===== src/rtl/mips_multicycle_controller_if.sv =====
`default_nettype none
// +----------------------------------------------------------------------------+
// | Module : mips_multicycle_controller_if                                     |
// | Brief  : Control/status bundle between the multi-cycle controller and the  |
// |          datapath.                                                         |
// | Rev    : 1.0  initial release                                              |
// +----------------------------------------------------------------------------+
interface mips_multicycle_controller_if #(
    parameter int CNT_W = 32
);
    logic [5:0]       opcode;
    logic             mem_ready;
    logic             pc_write;
    logic             pc_write_cond;
    logic             i_or_d;
    logic             mem_read;
    logic             mem_write;
    logic             mem_to_reg;
    logic             ir_write;
    logic [1:0]       pc_source;
    logic [1:0]       alu_op;
    logic             alu_src_a;
    logic [1:0]       alu_src_b;
    logic             reg_write;
    logic             reg_dst;
    logic             instr_done;
    logic             halted;
    logic             illegal_op;
    logic             mem_err;
    logic [3:0]       state_dbg;
    logic [CNT_W-1:0] cycle_cnt;
    logic [CNT_W-1:0] instr_cnt;

    modport master (
        input  opcode, mem_ready,
        output pc_write, pc_write_cond, i_or_d, mem_read, mem_write, mem_to_reg,
               ir_write, pc_source, alu_op, alu_src_a, alu_src_b, reg_write,
               reg_dst, instr_done, halted, illegal_op, mem_err, state_dbg,
               cycle_cnt, instr_cnt
    );

    modport slave (
        output opcode, mem_ready,
        input  pc_write, pc_write_cond, i_or_d, mem_read, mem_write, mem_to_reg,
               ir_write, pc_source, alu_op, alu_src_a, alu_src_b, reg_write,
               reg_dst, instr_done, halted, illegal_op, mem_err, state_dbg,
               cycle_cnt, instr_cnt
    );
endinterface
`default_nettype wire


===== src/rtl/mips_multicycle_controller.sv =====
`default_nettype none
// +----------------------------------------------------------------------------+
// | Module : mips_multicycle_controller                                        |
// | Brief  : Multi-cycle MIPS control FSM with memory-ready stall and timeout. |
// |          Define MIPS_PERF_CNT_EN to build the cycle/instruction counters.  |
// | Rev    : 1.0  initial release                                              |
// +----------------------------------------------------------------------------+
module mips_multicycle_controller #(
    parameter int MEM_TIMEOUT = 255,
    parameter int CNT_W       = 32
) (
    input  wire logic                 clk,
    input  wire logic                 rst_n,
    mips_multicycle_controller_if.master bus
);
    localparam logic [5:0] c_OP_R    = 6'b000000;
    localparam logic [5:0] c_OP_LW   = 6'b100011;
    localparam logic [5:0] c_OP_SW   = 6'b101011;
    localparam logic [5:0] c_OP_BEQ  = 6'b000100;
    localparam logic [5:0] c_OP_J    = 6'b000010;
    localparam logic [5:0] c_OP_ADDI = 6'b001000;
    localparam int         c_WAIT_W  = (MEM_TIMEOUT > 1) ? $clog2(MEM_TIMEOUT + 1) : 1;

    typedef enum logic [3:0] {
        S_FETCH  = 4'd0,  S_DECODE = 4'd1,  S_MEMADR = 4'd2,  S_MEMRD  = 4'd3,
        S_MEMWB  = 4'd4,  S_MEMWR  = 4'd5,  S_EXEC   = 4'd6,  S_ALUWB  = 4'd7,
        S_BRANCH = 4'd8,  S_JUMP   = 4'd9,  S_ADDIEX = 4'd10, S_ADDIWB = 4'd11,
        S_HALT   = 4'd12
    } state_t;

    state_t              r_state, w_next;
    logic [c_WAIT_W-1:0] r_wait_cnt, w_wait_inc;
    logic                r_illegal, r_mem_err;
    logic                w_wait_state, w_timeout, w_illegal;
    logic                w_pc_write, w_pc_write_cond, w_i_or_d, w_mem_read, w_mem_write;
    logic                w_mem_to_reg, w_ir_write, w_alu_src_a, w_reg_write, w_reg_dst;
    logic                w_instr_done, w_halted;
    logic [1:0]          w_pc_source, w_alu_op, w_alu_src_b;

    assign w_wait_state = (r_state == S_FETCH) || (r_state == S_MEMRD) || (r_state == S_MEMWR);
    assign w_wait_inc   = r_wait_cnt + c_WAIT_W'(1);
    // Ready arriving in the final allowed wait cycle still completes the access.
    assign w_timeout    = (MEM_TIMEOUT != 0) && w_wait_state && !bus.mem_ready &&
                          (w_wait_inc == c_WAIT_W'(MEM_TIMEOUT));

    always_comb begin
        w_next          = r_state;
        w_illegal       = 1'b0;
        w_pc_write      = 1'b0;
        w_pc_write_cond = 1'b0;
        w_i_or_d        = 1'b0;
        w_mem_read      = 1'b0;
        w_mem_write     = 1'b0;
        w_mem_to_reg    = 1'b0;
        w_ir_write      = 1'b0;
        w_pc_source     = 2'b00;
        w_alu_op        = 2'b00;
        w_alu_src_a     = 1'b0;
        w_alu_src_b     = 2'b00;
        w_reg_write     = 1'b0;
        w_reg_dst       = 1'b0;
        w_instr_done    = 1'b0;
        w_halted        = 1'b0;
        case (r_state)
            S_FETCH: begin
                w_mem_read  = 1'b1;
                w_alu_src_b = 2'b01;
                if (bus.mem_ready) begin
                    w_ir_write = 1'b1;
                    w_pc_write = 1'b1;
                    w_next     = S_DECODE;
                end
            end
            S_DECODE: begin
                w_alu_src_b = 2'b11;
                case (bus.opcode)
                    c_OP_LW, c_OP_SW: w_next = S_MEMADR;
                    c_OP_R:           w_next = S_EXEC;
                    c_OP_BEQ:         w_next = S_BRANCH;
                    c_OP_J:           w_next = S_JUMP;
                    c_OP_ADDI:        w_next = S_ADDIEX;
                    default: begin
                        w_next    = S_HALT;
                        w_illegal = 1'b1;
                    end
                endcase
            end
            S_MEMADR: begin
                w_alu_src_a = 1'b1;
                w_alu_src_b = 2'b10;
                w_next      = (bus.opcode == c_OP_LW) ? S_MEMRD : S_MEMWR;
            end
            S_MEMRD: begin
                w_mem_read = 1'b1;
                w_i_or_d   = 1'b1;
                if (bus.mem_ready) w_next = S_MEMWB;
            end
            S_MEMWB: begin
                w_reg_write  = 1'b1;
                w_mem_to_reg = 1'b1;
                w_instr_done = 1'b1;
                w_next       = S_FETCH;
            end
            S_MEMWR: begin
                w_mem_write = 1'b1;
                w_i_or_d    = 1'b1;
                if (bus.mem_ready) begin
                    w_instr_done = 1'b1;
                    w_next       = S_FETCH;
                end
            end
            S_EXEC: begin
                w_alu_src_a = 1'b1;
                w_alu_op    = 2'b10;
                w_next      = S_ALUWB;
            end
            S_ALUWB: begin
                w_reg_write  = 1'b1;
                w_reg_dst    = 1'b1;
                w_instr_done = 1'b1;
                w_next       = S_FETCH;
            end
            S_BRANCH: begin
                w_alu_src_a     = 1'b1;
                w_alu_op        = 2'b01;
                w_pc_write_cond = 1'b1;
                w_pc_source     = 2'b01;
                w_instr_done    = 1'b1;
                w_next          = S_FETCH;
            end
            S_JUMP: begin
                w_pc_write   = 1'b1;
                w_pc_source  = 2'b10;
                w_instr_done = 1'b1;
                w_next       = S_FETCH;
            end
            S_ADDIEX: begin
                w_alu_src_a = 1'b1;
                w_alu_src_b = 2'b10;
                w_next      = S_ADDIWB;
            end
            S_ADDIWB: begin
                w_reg_write  = 1'b1;
                w_instr_done = 1'b1;
                w_next       = S_FETCH;
            end
            S_HALT:  w_halted = 1'b1;
            default: w_next   = S_FETCH;
        endcase
        if (w_timeout) w_next = S_HALT;
    end

    always_ff @(posedge clk or negedge rst_n) begin
        if (!rst_n) begin
            r_state    <= S_FETCH;
            r_wait_cnt <= '0;
            r_illegal  <= 1'b0;
            r_mem_err  <= 1'b0;
        end else begin
            r_state <= w_next;
            if (w_next != r_state)
                r_wait_cnt <= '0;
            else if (w_wait_state && !bus.mem_ready)
                r_wait_cnt <= w_wait_inc;
            if (w_illegal) r_illegal <= 1'b1;
            if (w_timeout) r_mem_err <= 1'b1;
        end
    end

    // Reset forces every strobe low combinationally, even though FETCH is the reset state.
    assign bus.pc_write      = rst_n & w_pc_write;
    assign bus.pc_write_cond = rst_n & w_pc_write_cond;
    assign bus.i_or_d        = rst_n & w_i_or_d;
    assign bus.mem_read      = rst_n & w_mem_read;
    assign bus.mem_write     = rst_n & w_mem_write;
    assign bus.mem_to_reg    = rst_n & w_mem_to_reg;
    assign bus.ir_write      = rst_n & w_ir_write;
    assign bus.pc_source     = {2{rst_n}} & w_pc_source;
    assign bus.alu_op        = {2{rst_n}} & w_alu_op;
    assign bus.alu_src_a     = rst_n & w_alu_src_a;
    assign bus.alu_src_b     = {2{rst_n}} & w_alu_src_b;
    assign bus.reg_write     = rst_n & w_reg_write;
    assign bus.reg_dst       = rst_n & w_reg_dst;
    assign bus.instr_done    = rst_n & w_instr_done;
    assign bus.halted        = rst_n & w_halted;
    assign bus.illegal_op    = r_illegal;
    assign bus.mem_err       = r_mem_err;
    assign bus.state_dbg     = r_state;

`ifdef MIPS_PERF_CNT_EN
    logic [CNT_W-1:0] r_cycle_cnt, r_instr_cnt;

    always_ff @(posedge clk or negedge rst_n) begin
        if (!rst_n) begin
            r_cycle_cnt <= '0;
            r_instr_cnt <= '0;
        end else begin
            r_cycle_cnt <= r_cycle_cnt + CNT_W'(1);
            if (w_instr_done) r_instr_cnt <= r_instr_cnt + CNT_W'(1);
        end
    end

    assign bus.cycle_cnt = r_cycle_cnt;
    assign bus.instr_cnt = r_instr_cnt;
`else
    assign bus.cycle_cnt = '0;
    assign bus.instr_cnt = '0;
`endif
endmodule
`default_nettype wire

===== src/flat_wrapper.sv =====
// flat-port wrapper written by rule: the top's interface ports become plain ports
module mips_multicycle_controller_flat 
#(
    parameter int MEM_TIMEOUT = 255,
    parameter int CNT_W       = 32
)
  (clk, rst_n, bus_opcode, bus_mem_ready, bus_pc_write, bus_pc_write_cond, bus_i_or_d, bus_mem_read, bus_mem_write, bus_mem_to_reg, bus_ir_write, bus_pc_source, bus_alu_op, bus_alu_src_a, bus_alu_src_b, bus_reg_write, bus_reg_dst, bus_instr_done, bus_halted, bus_illegal_op, bus_mem_err, bus_state_dbg, bus_cycle_cnt, bus_instr_cnt);
  mips_multicycle_controller_if #(.CNT_W(CNT_W)) bus_i ();
  input  wire logic clk;
  input  wire logic rst_n;
  input wire logic [$bits(bus_i.opcode)-1:0] bus_opcode;
  input wire logic [$bits(bus_i.mem_ready)-1:0] bus_mem_ready;
  output wire logic [$bits(bus_i.pc_write)-1:0] bus_pc_write;
  output wire logic [$bits(bus_i.pc_write_cond)-1:0] bus_pc_write_cond;
  output wire logic [$bits(bus_i.i_or_d)-1:0] bus_i_or_d;
  output wire logic [$bits(bus_i.mem_read)-1:0] bus_mem_read;
  output wire logic [$bits(bus_i.mem_write)-1:0] bus_mem_write;
  output wire logic [$bits(bus_i.mem_to_reg)-1:0] bus_mem_to_reg;
  output wire logic [$bits(bus_i.ir_write)-1:0] bus_ir_write;
  output wire logic [$bits(bus_i.pc_source)-1:0] bus_pc_source;
  output wire logic [$bits(bus_i.alu_op)-1:0] bus_alu_op;
  output wire logic [$bits(bus_i.alu_src_a)-1:0] bus_alu_src_a;
  output wire logic [$bits(bus_i.alu_src_b)-1:0] bus_alu_src_b;
  output wire logic [$bits(bus_i.reg_write)-1:0] bus_reg_write;
  output wire logic [$bits(bus_i.reg_dst)-1:0] bus_reg_dst;
  output wire logic [$bits(bus_i.instr_done)-1:0] bus_instr_done;
  output wire logic [$bits(bus_i.halted)-1:0] bus_halted;
  output wire logic [$bits(bus_i.illegal_op)-1:0] bus_illegal_op;
  output wire logic [$bits(bus_i.mem_err)-1:0] bus_mem_err;
  output wire logic [$bits(bus_i.state_dbg)-1:0] bus_state_dbg;
  output wire logic [$bits(bus_i.cycle_cnt)-1:0] bus_cycle_cnt;
  output wire logic [$bits(bus_i.instr_cnt)-1:0] bus_instr_cnt;
  assign bus_i.opcode = bus_opcode;
  assign bus_i.mem_ready = bus_mem_ready;
  assign bus_pc_write = bus_i.pc_write;
  assign bus_pc_write_cond = bus_i.pc_write_cond;
  assign bus_i_or_d = bus_i.i_or_d;
  assign bus_mem_read = bus_i.mem_read;
  assign bus_mem_write = bus_i.mem_write;
  assign bus_mem_to_reg = bus_i.mem_to_reg;
  assign bus_ir_write = bus_i.ir_write;
  assign bus_pc_source = bus_i.pc_source;
  assign bus_alu_op = bus_i.alu_op;
  assign bus_alu_src_a = bus_i.alu_src_a;
  assign bus_alu_src_b = bus_i.alu_src_b;
  assign bus_reg_write = bus_i.reg_write;
  assign bus_reg_dst = bus_i.reg_dst;
  assign bus_instr_done = bus_i.instr_done;
  assign bus_halted = bus_i.halted;
  assign bus_illegal_op = bus_i.illegal_op;
  assign bus_mem_err = bus_i.mem_err;
  assign bus_state_dbg = bus_i.state_dbg;
  assign bus_cycle_cnt = bus_i.cycle_cnt;
  assign bus_instr_cnt = bus_i.instr_cnt;
  mips_multicycle_controller #(.MEM_TIMEOUT(MEM_TIMEOUT), .CNT_W(CNT_W)) u_core (.clk(clk), .rst_n(rst_n), .bus(bus_i));
endmodule

===== config.mk =====
export PLATFORM = asap7
export DESIGN_NAME = mips_multicycle_controller_flat
export DESIGN_NICKNAME = d
export VERILOG_FILES = /design/src/rtl/mips_multicycle_controller_if.sv /design/src/rtl/mips_multicycle_controller.sv /design/src/flat_wrapper.sv
export SDC_FILE = /design/constraint.sdc
export NUM_CORES = 1
export LEC_CHECK = 0
export BUFFER_PORTS_ARGS = -buffer_cell BUFx3_ASAP7_75t_R
export CORE_UTILIZATION = 43
export CORNER = BC
export CTS_CLUSTER_SIZE = 24
export DETAILED_ROUTE_END_ITERATION = 8
export PLACE_DENSITY = 0.79
export SYNTH_ARGS = -nofsm -noshare
export SYNTH_HDL_FRONTEND = slang
export SYNTH_SLANG_ARGS = --single-unit

===== constraint.sdc =====
# times in ps, capacitances in fF
create_clock -name clk -period 210 [get_ports clk]
set_input_delay 52.5 -clock clk [delete_from_list [all_inputs] [get_ports clk]]
set_output_delay 52.5 -clock clk [all_outputs]
set_load 2 [all_outputs]

==> results of run 1 <==
==> area by class of cell <==
type                       instances  area [µm²]
clock buffer                       4      0.3937
fill                             262       18.85
sequential                        14       5.307
tap                               52       1.516
inverter                          14      0.8019
timing repair buffer              91       8.631
multi-input combinational        112       12.26
tie                               78       3.412
==> flip-flops by register name, summed over array words and instances, names as in the netlist <==
register               flops
u_core.bus.mem_err         1
u_core.bus.state_dbg       4
u_core.bus.illegal_op      1
u_core.r_wait_cnt          8
==> worst min-delay path by stage <==
stage                                      from  slack (ps)  depth (start not counted)               endpoint
after floorplan                           rst_n          36                          0  u_core.bus.illegal_op
final                     u_core.bus.illegal_op          37                          1  u_core.bus.illegal_op
after global placement    u_core.bus.illegal_op          38                          1  u_core.bus.illegal_op
after CTS                 u_core.bus.illegal_op          38                          1  u_core.bus.illegal_op
after global routing      u_core.bus.illegal_op          39                          1  u_core.bus.illegal_op
after detailed placement  u_core.bus.illegal_op          37                          1  u_core.bus.illegal_op
==> per-stage QoR <==
stage          std cells  instance area [µm²]  setup TNS [ps]  hold slack, ps
6_report             365                32.32          -504.1           37.18
5_1_grt              365                32.32          -622.2           38.77
4_1_cts              363                32.05          -466.9           37.60
3_5_place_dp         345                29.38          -252.0           36.86
3_3_place_gp         345                29.38          -221.8           37.72
2_1_floorplan        290                26.52          -119.1           35.60
==> layer usage <==
layer	part of all wire, %	wire (µm)
M4	16	89
M5	5.3	29
M3	46	251
M7	0	0
M6	0	0
M2	33	181
==> cells in the final DEF (no fill, tap or decap), types with 3 or more instances in the layout <==
master,instances
AND2x2,12
AND3x1,12
AND3x2,4
AND4x1,7
AO21x1,8
AOI21x1,4
BUFx2,3
BUFx3,79
BUFx6f,11
DFFASRHQNx1,14
INVx1,10
NAND2x1,13
OAI21x1,4
OR2x2,6
OR3x1,7
OR4x1,4
TIEHIx1,14
TIELOx1,64
XOR2x2,4
==> timing repair <==
item | 4_1_cts | 5_1_grt
cloned | 1 | 0
setup endpoints to repair | 26 | 26
setup buffers | 13 | 2
pin swaps | 18 | 4
resized for setup | 29 | 3
==> critical path, delay by kind of cell (launching register included) <==
family,cells,cell delay (ps)
buffers and inverters,3,44
AND/OR/NAND/NOR,3,48
flip-flops,1,48
AO/OA/AOI/OAI,1,15
==> where the power goes <==
group | internal [µW] | switching (µW)
Sequential | 90.0 | 10.2
Clock | 40.6 | 33.1
Combinational | 342 | 288
Total | 472 | 331
==> cells by family (layout without fill, tap and decap cells) <==
family | Yosys count | after routing | share of synthesized area (%)
and+or+nand+nor | 85 | 85 | 36.39
other | 2 | 78 | 0.3771
DFF | 14 | 14 | 22.88
AOI/OAI and AO/OA | 21 | 21 | 9.868
buffers and inverters | 86 | 109 | 26.34
xor gates and xnor gates | 6 | 6 | 4.148
==> flow_summary.ini, run 1 <==
[layout]
fin_util_pct = 63.16
syn_to_final_growth_pct = 39.35
antenna_cells = 0
fin_nets = 323
drive_above_1_share_pct = 45.37

[setup_path]
worst_r2r_path_depth = 8
worstPathArrival_ps = 186
cp.required_ps = 158
crit_path_start = u_core.bus.state_dbg[1]
r2r_slack_ps = -26
cp-start-kind = flip-flop
crit_type = flip-flop to output port
path_common_cell = BUFx3
worstPathMaxFanout = 3
crit_path_top_delay_cell = DFFASRHQNx1
worst_path_largest_cell_delay_ps = 48
endpoint_kind = output port
endpoint = bus_alu_src_b[1]
timing.rr.end = u_core.r_wait_cnt[2]
crit_chain = BUFx3 > AND3x4 > AND2x4 > BUFx6f > AO21x1 > AND2x2 > BUFx3
timing.rr.start = u_core.bus.state_dbg[1]

[yosys]
synth_async_sr_flop_share_pct = 100.0
synth_area_leader_cell = DFFASRHQNx1
synth-seq-area-share_pct = 22.88
synth_area_um2 = 23.20
ys_types = 35
yosys_warnings = 1
synth_top_area_share_pct = 22.88
synth_most_common_cell = BUFx2
synth_area_leaders = DFFASRHQNx1 (23%), BUFx2 (21%), AND2x2 (5.3%)
ys_ff_latch = 14
netlist_instances = 214
syn_area_per_cell_um2 = 0.1084
synth_common_cells = BUFx2 (68), AND2x2 (14), AND3x1 (14), DFFASRHQNx1 (14), NAND2x1 (14)
synth_ff_type = DFFASRHQNx1

[clock_network]
cts_sinks = 14
cts_buffers = 3
cts_root_buf = BUFx2
h-tree-depth = 1
path_clk_slew_ps = 18
clockBufferDepth = 2
cts_tree = done
hold_buffers = 0
clk_latency_ps = 32

[global_routing]
busiest_layer = M2
grt_pass1_wl_um = 860
grt_pass1_vias = 1945
grt_use_m4_pct = 3.282
grt_max_degree = 17
track_usage_pct = 7.584
grt_overflow_total = 0
m3_usage_pct = 14.65
grtUsagem2_pct = 15.91

[power_and_ir_drop]
vdd_ir_drop_max_uv = 5021
p_leak_uw = 0.02152
power.density_nw_per_um2 = 24860
finalPower_uw = 803.7

[floorplan]
core-area_um2 = 51.18
die_w_um = 9.344
io_pins = 97
die_area_um2 = 87.31
placement_rows = 26
die_h_um = 9.344
start_util_pct = 45.33

[outcome]
violations = setup timing
status = finished, violations left

[route]
drc = 0
antenna_left = 0
vias_per_cell = 5.482
dr.pass1.iters = 3
vias = 2001
wl_um = 551
drt_iter0_drc = 20
wl_per_cell_um = 1.510

[timing]
setup_viol = 26
worst_slew_pin_slew_ps = 42.13
finalCriticalPeriod_ps = 239.0
clock_skew_ps = 2.291
slew-limit-headroom_pct = 86.83
drv_slew = 0
fin_crit_sh_pct = 113.8
fmax_ghz = 4.184
hold_viol_final = 0
rsz0062_at_grt = true
setup_slack_ps = -28.98

[placement]
pre_cts_slack_ps = -34.10
dp_hpwl_um = 437.7
io_buffers = 32
place.gp.congestion = 0.5030

[worst_hold_path]
hold_path.class = flip-flop to flip-flop

[job]
drv_cap = 0
(Power assumes the default switching activity.)
==> run 2: changes to the inputs <==
--- a/config.mk
+++ b/config.mk
@@ -6,11 +6,10 @@
 export NUM_CORES = 1
 export LEC_CHECK = 0
 export BUFFER_PORTS_ARGS = -buffer_cell BUFx3_ASAP7_75t_R
-export CORE_UTILIZATION = 43
+export CORE_UTILIZATION = 35
 export CORNER = BC
-export CTS_CLUSTER_SIZE = 24
 export DETAILED_ROUTE_END_ITERATION = 8
-export PLACE_DENSITY = 0.79
+export PLACE_DENSITY = 0.67
 export SYNTH_ARGS = -nofsm -noshare
 export SYNTH_HDL_FRONTEND = slang
 export SYNTH_SLANG_ARGS = --single-unit
==> run 2 against run 1 <==
Compared with the run above:
- the run still ends with setup timing unresolved
- clock power down 0.9%
- critical path depth down 1
- fmax about the same
- register-to-register slack worse by 2 ps
- flip-flop and latch count unchanged
- largest cell class unchanged
- combinational power up 0.6%
- sequential power about the same
- setup slack better by 0.082 ps
- total power up 0.67%
- routed wire length down 6.0%
==> flow_summary.ini, run 2 (same netlist as run 1, synthesis figures left out) <==
[outcome]
status = finished, violations left
violations = setup timing

[clock_network]
hold_buffers = 0
clk_latency_ps = 32
cts_buffers = 3
cts_root_buf = BUFx2
clockBufferDepth = 2
cts_tree = done
path_clk_slew_ps = 19
h-tree-depth = 1
cts_sinks = 14

[floorplan]
placement_rows = 29
core-area_um2 = 63.42
io_pins = 97
die_h_um = 10.14
start_util_pct = 36.58
die_area_um2 = 102.8
die_w_um = 10.14

[global_routing]
grt_pass1_vias = 1991
grt_use_m4_pct = 3.325
track_usage_pct = 6.197
grt_max_degree = 17
busiest_layer = M2
grt_pass1_wl_um = 840
grt_overflow_total = 0
m3_usage_pct = 11.36
grtUsagem2_pct = 13.09

[power_and_ir_drop]
pwr-share-seq_pct = 12.6
power.density_nw_per_um2 = 24440
switchingPower_uw = 326.3
p_leak_uw = 0.02255
pwr-share-comb_pct = 78.4
switching_share_pct = 40.33
vdd_ir_drop_max_uv = 4672
internal_power_uw = 482.8
clockPowerShare_pct = 9.0
finalPower_uw = 809.0

[route]
antenna_left = 0
wl_um = 518
dr.pass1.iters = 4
drt_iter0_drc = 16
m2Wirelength_um = 182
wl_m4_um = 73
drc = 0
vias = 1970
wl_m3_um = 224
vias_per_cell = 5.267
wl_per_cell_um = 1.385

[setup_path]
endpoint_kind = output port
crit_type = flip-flop to output port
cp.required_ps = 158
cp-start-kind = flip-flop
worstPathMaxFanout = 6
worstPathArrival_ps = 186

[layout]
fin_util_pct = 52.18
layout.cells.non_filler = 374
multiInputGateArea_um2 = 12.36
regMostFlops = u_core.r_wait_cnt
register_area_um2 = 5.307
fin_area_um2 = 33.10
drive_above_1_share_pct = 45.25
n_fill_cell = 350
antenna_cells = 0
final_common_cell = BUFx3
fin_nets = 326
syn_to_final_growth_pct = 42.68
layout_common_cells = BUFx3 (78), TIELOx1 (64), BUFx6f (16)
largest_reg_flops = 8

[job]
drv_cap = 0

[worst_hold_path]
hold_path.class = flip-flop to flip-flop

[timing]
rsz0062_at_grt = true
clock_skew_ps = 2.219
hold_viol_final = 0
setup_viol = 25
finalCriticalPeriod_ps = 238.9
setup_slack_ps = -28.90
slew-limit-headroom_pct = 86.68
fmax_ghz = 4.186
fin_crit_sh_pct = 113.8
worst_slew_pin_slew_ps = 42.63
drv_slew = 0

[placement]
dp_hpwl_um = 426.4
placed_cells = 353
io_buffers = 32
place.gp.congestion = 0.4999
place_area_um2 = 29.67
[run 2: area by class of cell]
| type | instances | area share (%) |
|---|---|---|
| Tap cell | 58 | 5.110 |
| Clock buffer | 4 | 1.189 |
| Sequential cell | 14 | 16.04 |
| Multi-Input combinational cell | 112 | 37.36 |
| Timing Repair Buffer | 94 | 27.67 |
| Inverter | 14 | 2.335 |
| Tie cell | 78 | 10.31 |
[run 2: power by group through the flow]
stage          sequential, µW  combinational (µW)  clock [µW]
3_5_place_dp              104                 518           0
3_3_place_gp              104                 516           0
4_1_cts                   101                 620        73.7
5_1_grt                   102                 657        76.1
6_report                  102                 634        73.0
2_1_floorplan             105                 351           0
[run 2: metal layers]
layer / up-vias / part of all wire (%)
M1: 770 / -
M2: 1008 / 35
M3: 144 / 43
M4: 48 / 14
M5: 0 / 7.1
M6: 0 / 0
M7: - / 0
[run 2: path summary, 6_finish.rpt]
check	slack, ps	end	cells past startpoint	start
min in group asynchronous	40	u_core.bus.state_dbg[0]	2	rst_n
max in group asynchronous	153	u_core.r_wait_cnt[1]	2	rst_n
setup / recovery	-29	bus_i_or_d	6	u_core.bus.state_dbg[1]
setup reg to reg	-28	u_core.r_wait_cnt[4]	8	u_core.bus.state_dbg[1]
hold / removal	37	u_core.bus.illegal_op	1	u_core.bus.illegal_op
hold reg to reg	37	u_core.bus.illegal_op	1	u_core.bus.illegal_op
[run 2: critical path, cell delays in order (launching register included)]
cell and delay (ps):
DFFASRHQNx1 47, BUFx6f 18, BUFx6f 14, XOR2x2 26, BUFx6f 12, AND4x1 20
BUFx3 15
[run 2: repair_timing]
action | 4_1_cts | 5_1_grt
pin swaps | 12 | 11
gates cloned | 0 | 0
endpoints found under the setup margin | 26 | 26
setup buffers | 15 | 3
gates resized for setup | 35 | 6
[run 2: stage by stage]
stage	setup WS, ps	hold WS [ps]	setup TNS, ps
after CTS	-26.98	37.28	-428.5
after global placement	-31.85	37.45	-236.0
after detailed placement	-35.47	37.08	-264.4
after floorplan	-17.91	35.60	-119.1
after global routing	-32.91	38.53	-583.5
final	-28.90	37.23	-476.1
==> run 3: changes to the inputs <==
--- a/config.mk
+++ b/config.mk
@@ -9,7 +9,8 @@
 export CORE_UTILIZATION = 35
 export CORNER = BC
 export DETAILED_ROUTE_END_ITERATION = 8
-export PLACE_DENSITY = 0.67
+export PLACE_DENSITY = 0.64
+export SKIP_LAST_GASP = 1
 export SYNTH_ARGS = -nofsm -noshare
 export SYNTH_HDL_FRONTEND = slang
 export SYNTH_SLANG_ARGS = --single-unit
==> run 3 against run 2 <==
Compared with the run above:
- non-clock buffer count up 12
- cell area is 2.0% higher
- utilization up 1.1 points
- setup slack improved by 4.2 ps
- largest power group unchanged
- fmax grew 1.8%
- die area did not move
- the flow still finishes with violations (setup timing)
- count of clock-buffer cells in the layout fell by 1
- clock power fell by 33%
- routed wire length is 5.2% higher
==> flow_summary.ini, run 3 (same netlist as run 1, synthesis figures left out) <==
[timing]
worst_slew_pin_slew_ps = 42.04
fin_crit_sh_pct = 111.7
rsz0062_at_grt = true
tns_ps = -397.6
fin_worst_hold_slack_ps = 18.76
finalCriticalPeriod_ps = 234.7
setup_slack_ps = -24.67
hold_viol_final = 0
drv_slew = 0
setup_viol = 26
slew-limit-headroom_pct = 86.86
fmax_ghz = 4.261
clock_skew_ps = 2.559

[floorplan]
core-area_um2 = 63.42
die_h_um = 10.14
die_w_um = 10.14
start_util_pct = 36.58
io_pins = 97
placement_rows = 29
die_area_um2 = 102.8

[setup_path]
r2r_slack_ps = -21
crit_path_start = u_core.bus.state_dbg[0]
worst_r2r_path_depth = 8
crit_type = flip-flop to output port
timing.rr.end = u_core.r_wait_cnt[4]
endpoint_kind = output port
cp.required_ps = 158
worstPathMaxFanout = 7
cp-start-kind = flip-flop
worstPathArrival_ps = 182
endpoint = bus_instr_done
timing.rr.start = u_core.bus.state_dbg[1]

[layout]
drive_above_1_share_pct = 47.09
layout.cells.non_filler = 385
layout_common_cells = BUFx3 (93), TIELOx1 (64), NAND2x1 (14), DFFASRHQNx1 (14), TIEHIx1 (14)
regMostFlops = u_core.r_wait_cnt
syn_to_final_growth_pct = 45.57
largest_reg_flops = 8
fin_nets = 338
antenna_cells = 0
fin_util_pct = 53.24
n_fill_cell = 345
final_common_cell = BUFx3

[global_routing]
grt_max_degree = 20
grt_pass1_wl_um = 850
track_usage_pct = 6.357
grt_overflow_total = 0
grt_pass1_vias = 1965

[placement]
dp_hpwl_um = 440.6
io_buffers = 32
pre_cts_slack_ps = -35.25
placed_cells = 351
place.gp.congestion = 0.5286

[route]
antenna_left = 0
vias = 2020
wl_um = 545
dr.pass1.iters = 2
wl_m3_um = 229
drc = 0
drt_iter0_drc = 8
vias_per_cell = 5.247
wl_per_cell_um = 1.416
wl_m4_um = 86
m2Wirelength_um = 189

[worst_hold_path]
hold_path.class = input pin to async pin

[clock_network]
clk_latency_ps = 31
hold_buffers = 0
cts_tree = done
cts_buffers = 3
h-tree-depth = 1
clockBufferDepth = 2
path_clk_slew_ps = 16
cts_sinks = 14
cts_root_buf = BUFx2

[power_and_ir_drop]
power.density_nw_per_um2 = 24070
pwr-share-seq_pct = 12.7
clockPowerShare_pct = 6.0
switchingPower_uw = 331.1
switching_share_pct = 40.74
vdd_ir_drop_max_uv = 4741
internal_power_uw = 481.6
pwr-share-comb_pct = 81.3
p_leak_uw = 0.02329

[outcome]
violations = setup timing
status = finished, violations left

[job]
drv_cap = 0
-- run 3: final cells by class --
class	instances	area (µm²)	area share, %
Sequential cell	14	5.307	15.72
Inverter	14	0.7582	2.245
Multi-Input combinational cell	112	12.38	36.66
Tie cell	78	3.412	10.10
Clock buffer	3	0.2187	0.6477
Tap cell	58	1.691	5.009
Timing Repair Buffer	106	10.00	29.62
-- run 3: worst min path at each step --
stage	start	endpoint	slack, ps
2_1_floorplan	rst_n	u_core.bus.illegal_op	36
3_3_place_gp	u_core.bus.illegal_op	u_core.bus.illegal_op	38
3_5_place_dp	u_core.bus.illegal_op	u_core.bus.illegal_op	38
4_1_cts	rst_n	u_core.bus.mem_err	19
5_1_grt	rst_n	u_core.bus.mem_err	18
6_report	rst_n	u_core.bus.mem_err	19
-- run 3: per-layer routing --
metal / track usage [%] / vias to the layer above / part of all wire, %
M6: 0 / 0 / 0
M2: 13.32 / 1036 / 35
M7: 0 / - / 0
M4: 3.609 / 43 / 16
M5: 3.170 / 0 / 7.2
M3: 11.30 / 148 / 42
M1: - / 793 / -
-- run 3: repair_timing --
action	in CTS	in global routing
endpoints found under the setup margin	26	26
setup buffers	22	10
pin swaps	16	5
resized for setup	23	8
-- run 3: power by group through the flow --
stage / Combinational [µW] / Clock, µW / Sequential, µW
2_1_floorplan: 351 / 0 / 105
3_3_place_gp: 513 / 0 / 106
3_5_place_dp: 515 / 0 / 106
4_1_cts: 608 / 49.9 / 103
5_1_grt: 684 / 53.2 / 104
6_report: 661 / 48.9 / 103
-- run 3: per-stage QoR --
stage                     total power, µW  instance area [µm²]
final                               812.7                33.77
after global routing                841.3                33.77
after CTS                           761.2                32.47
after detailed placement            621.5                29.50
after global placement              619.6                29.50
after floorplan                     455.9                26.52
-- run 3: worst max-delay path: stages (launching register included) --
cell         delay (ps)
DFFASRHQNx1          51
BUFx3                21
BUFx4f               18
OR3x1                21
AO21x1               15
AND4x1               12
BUFx3                14
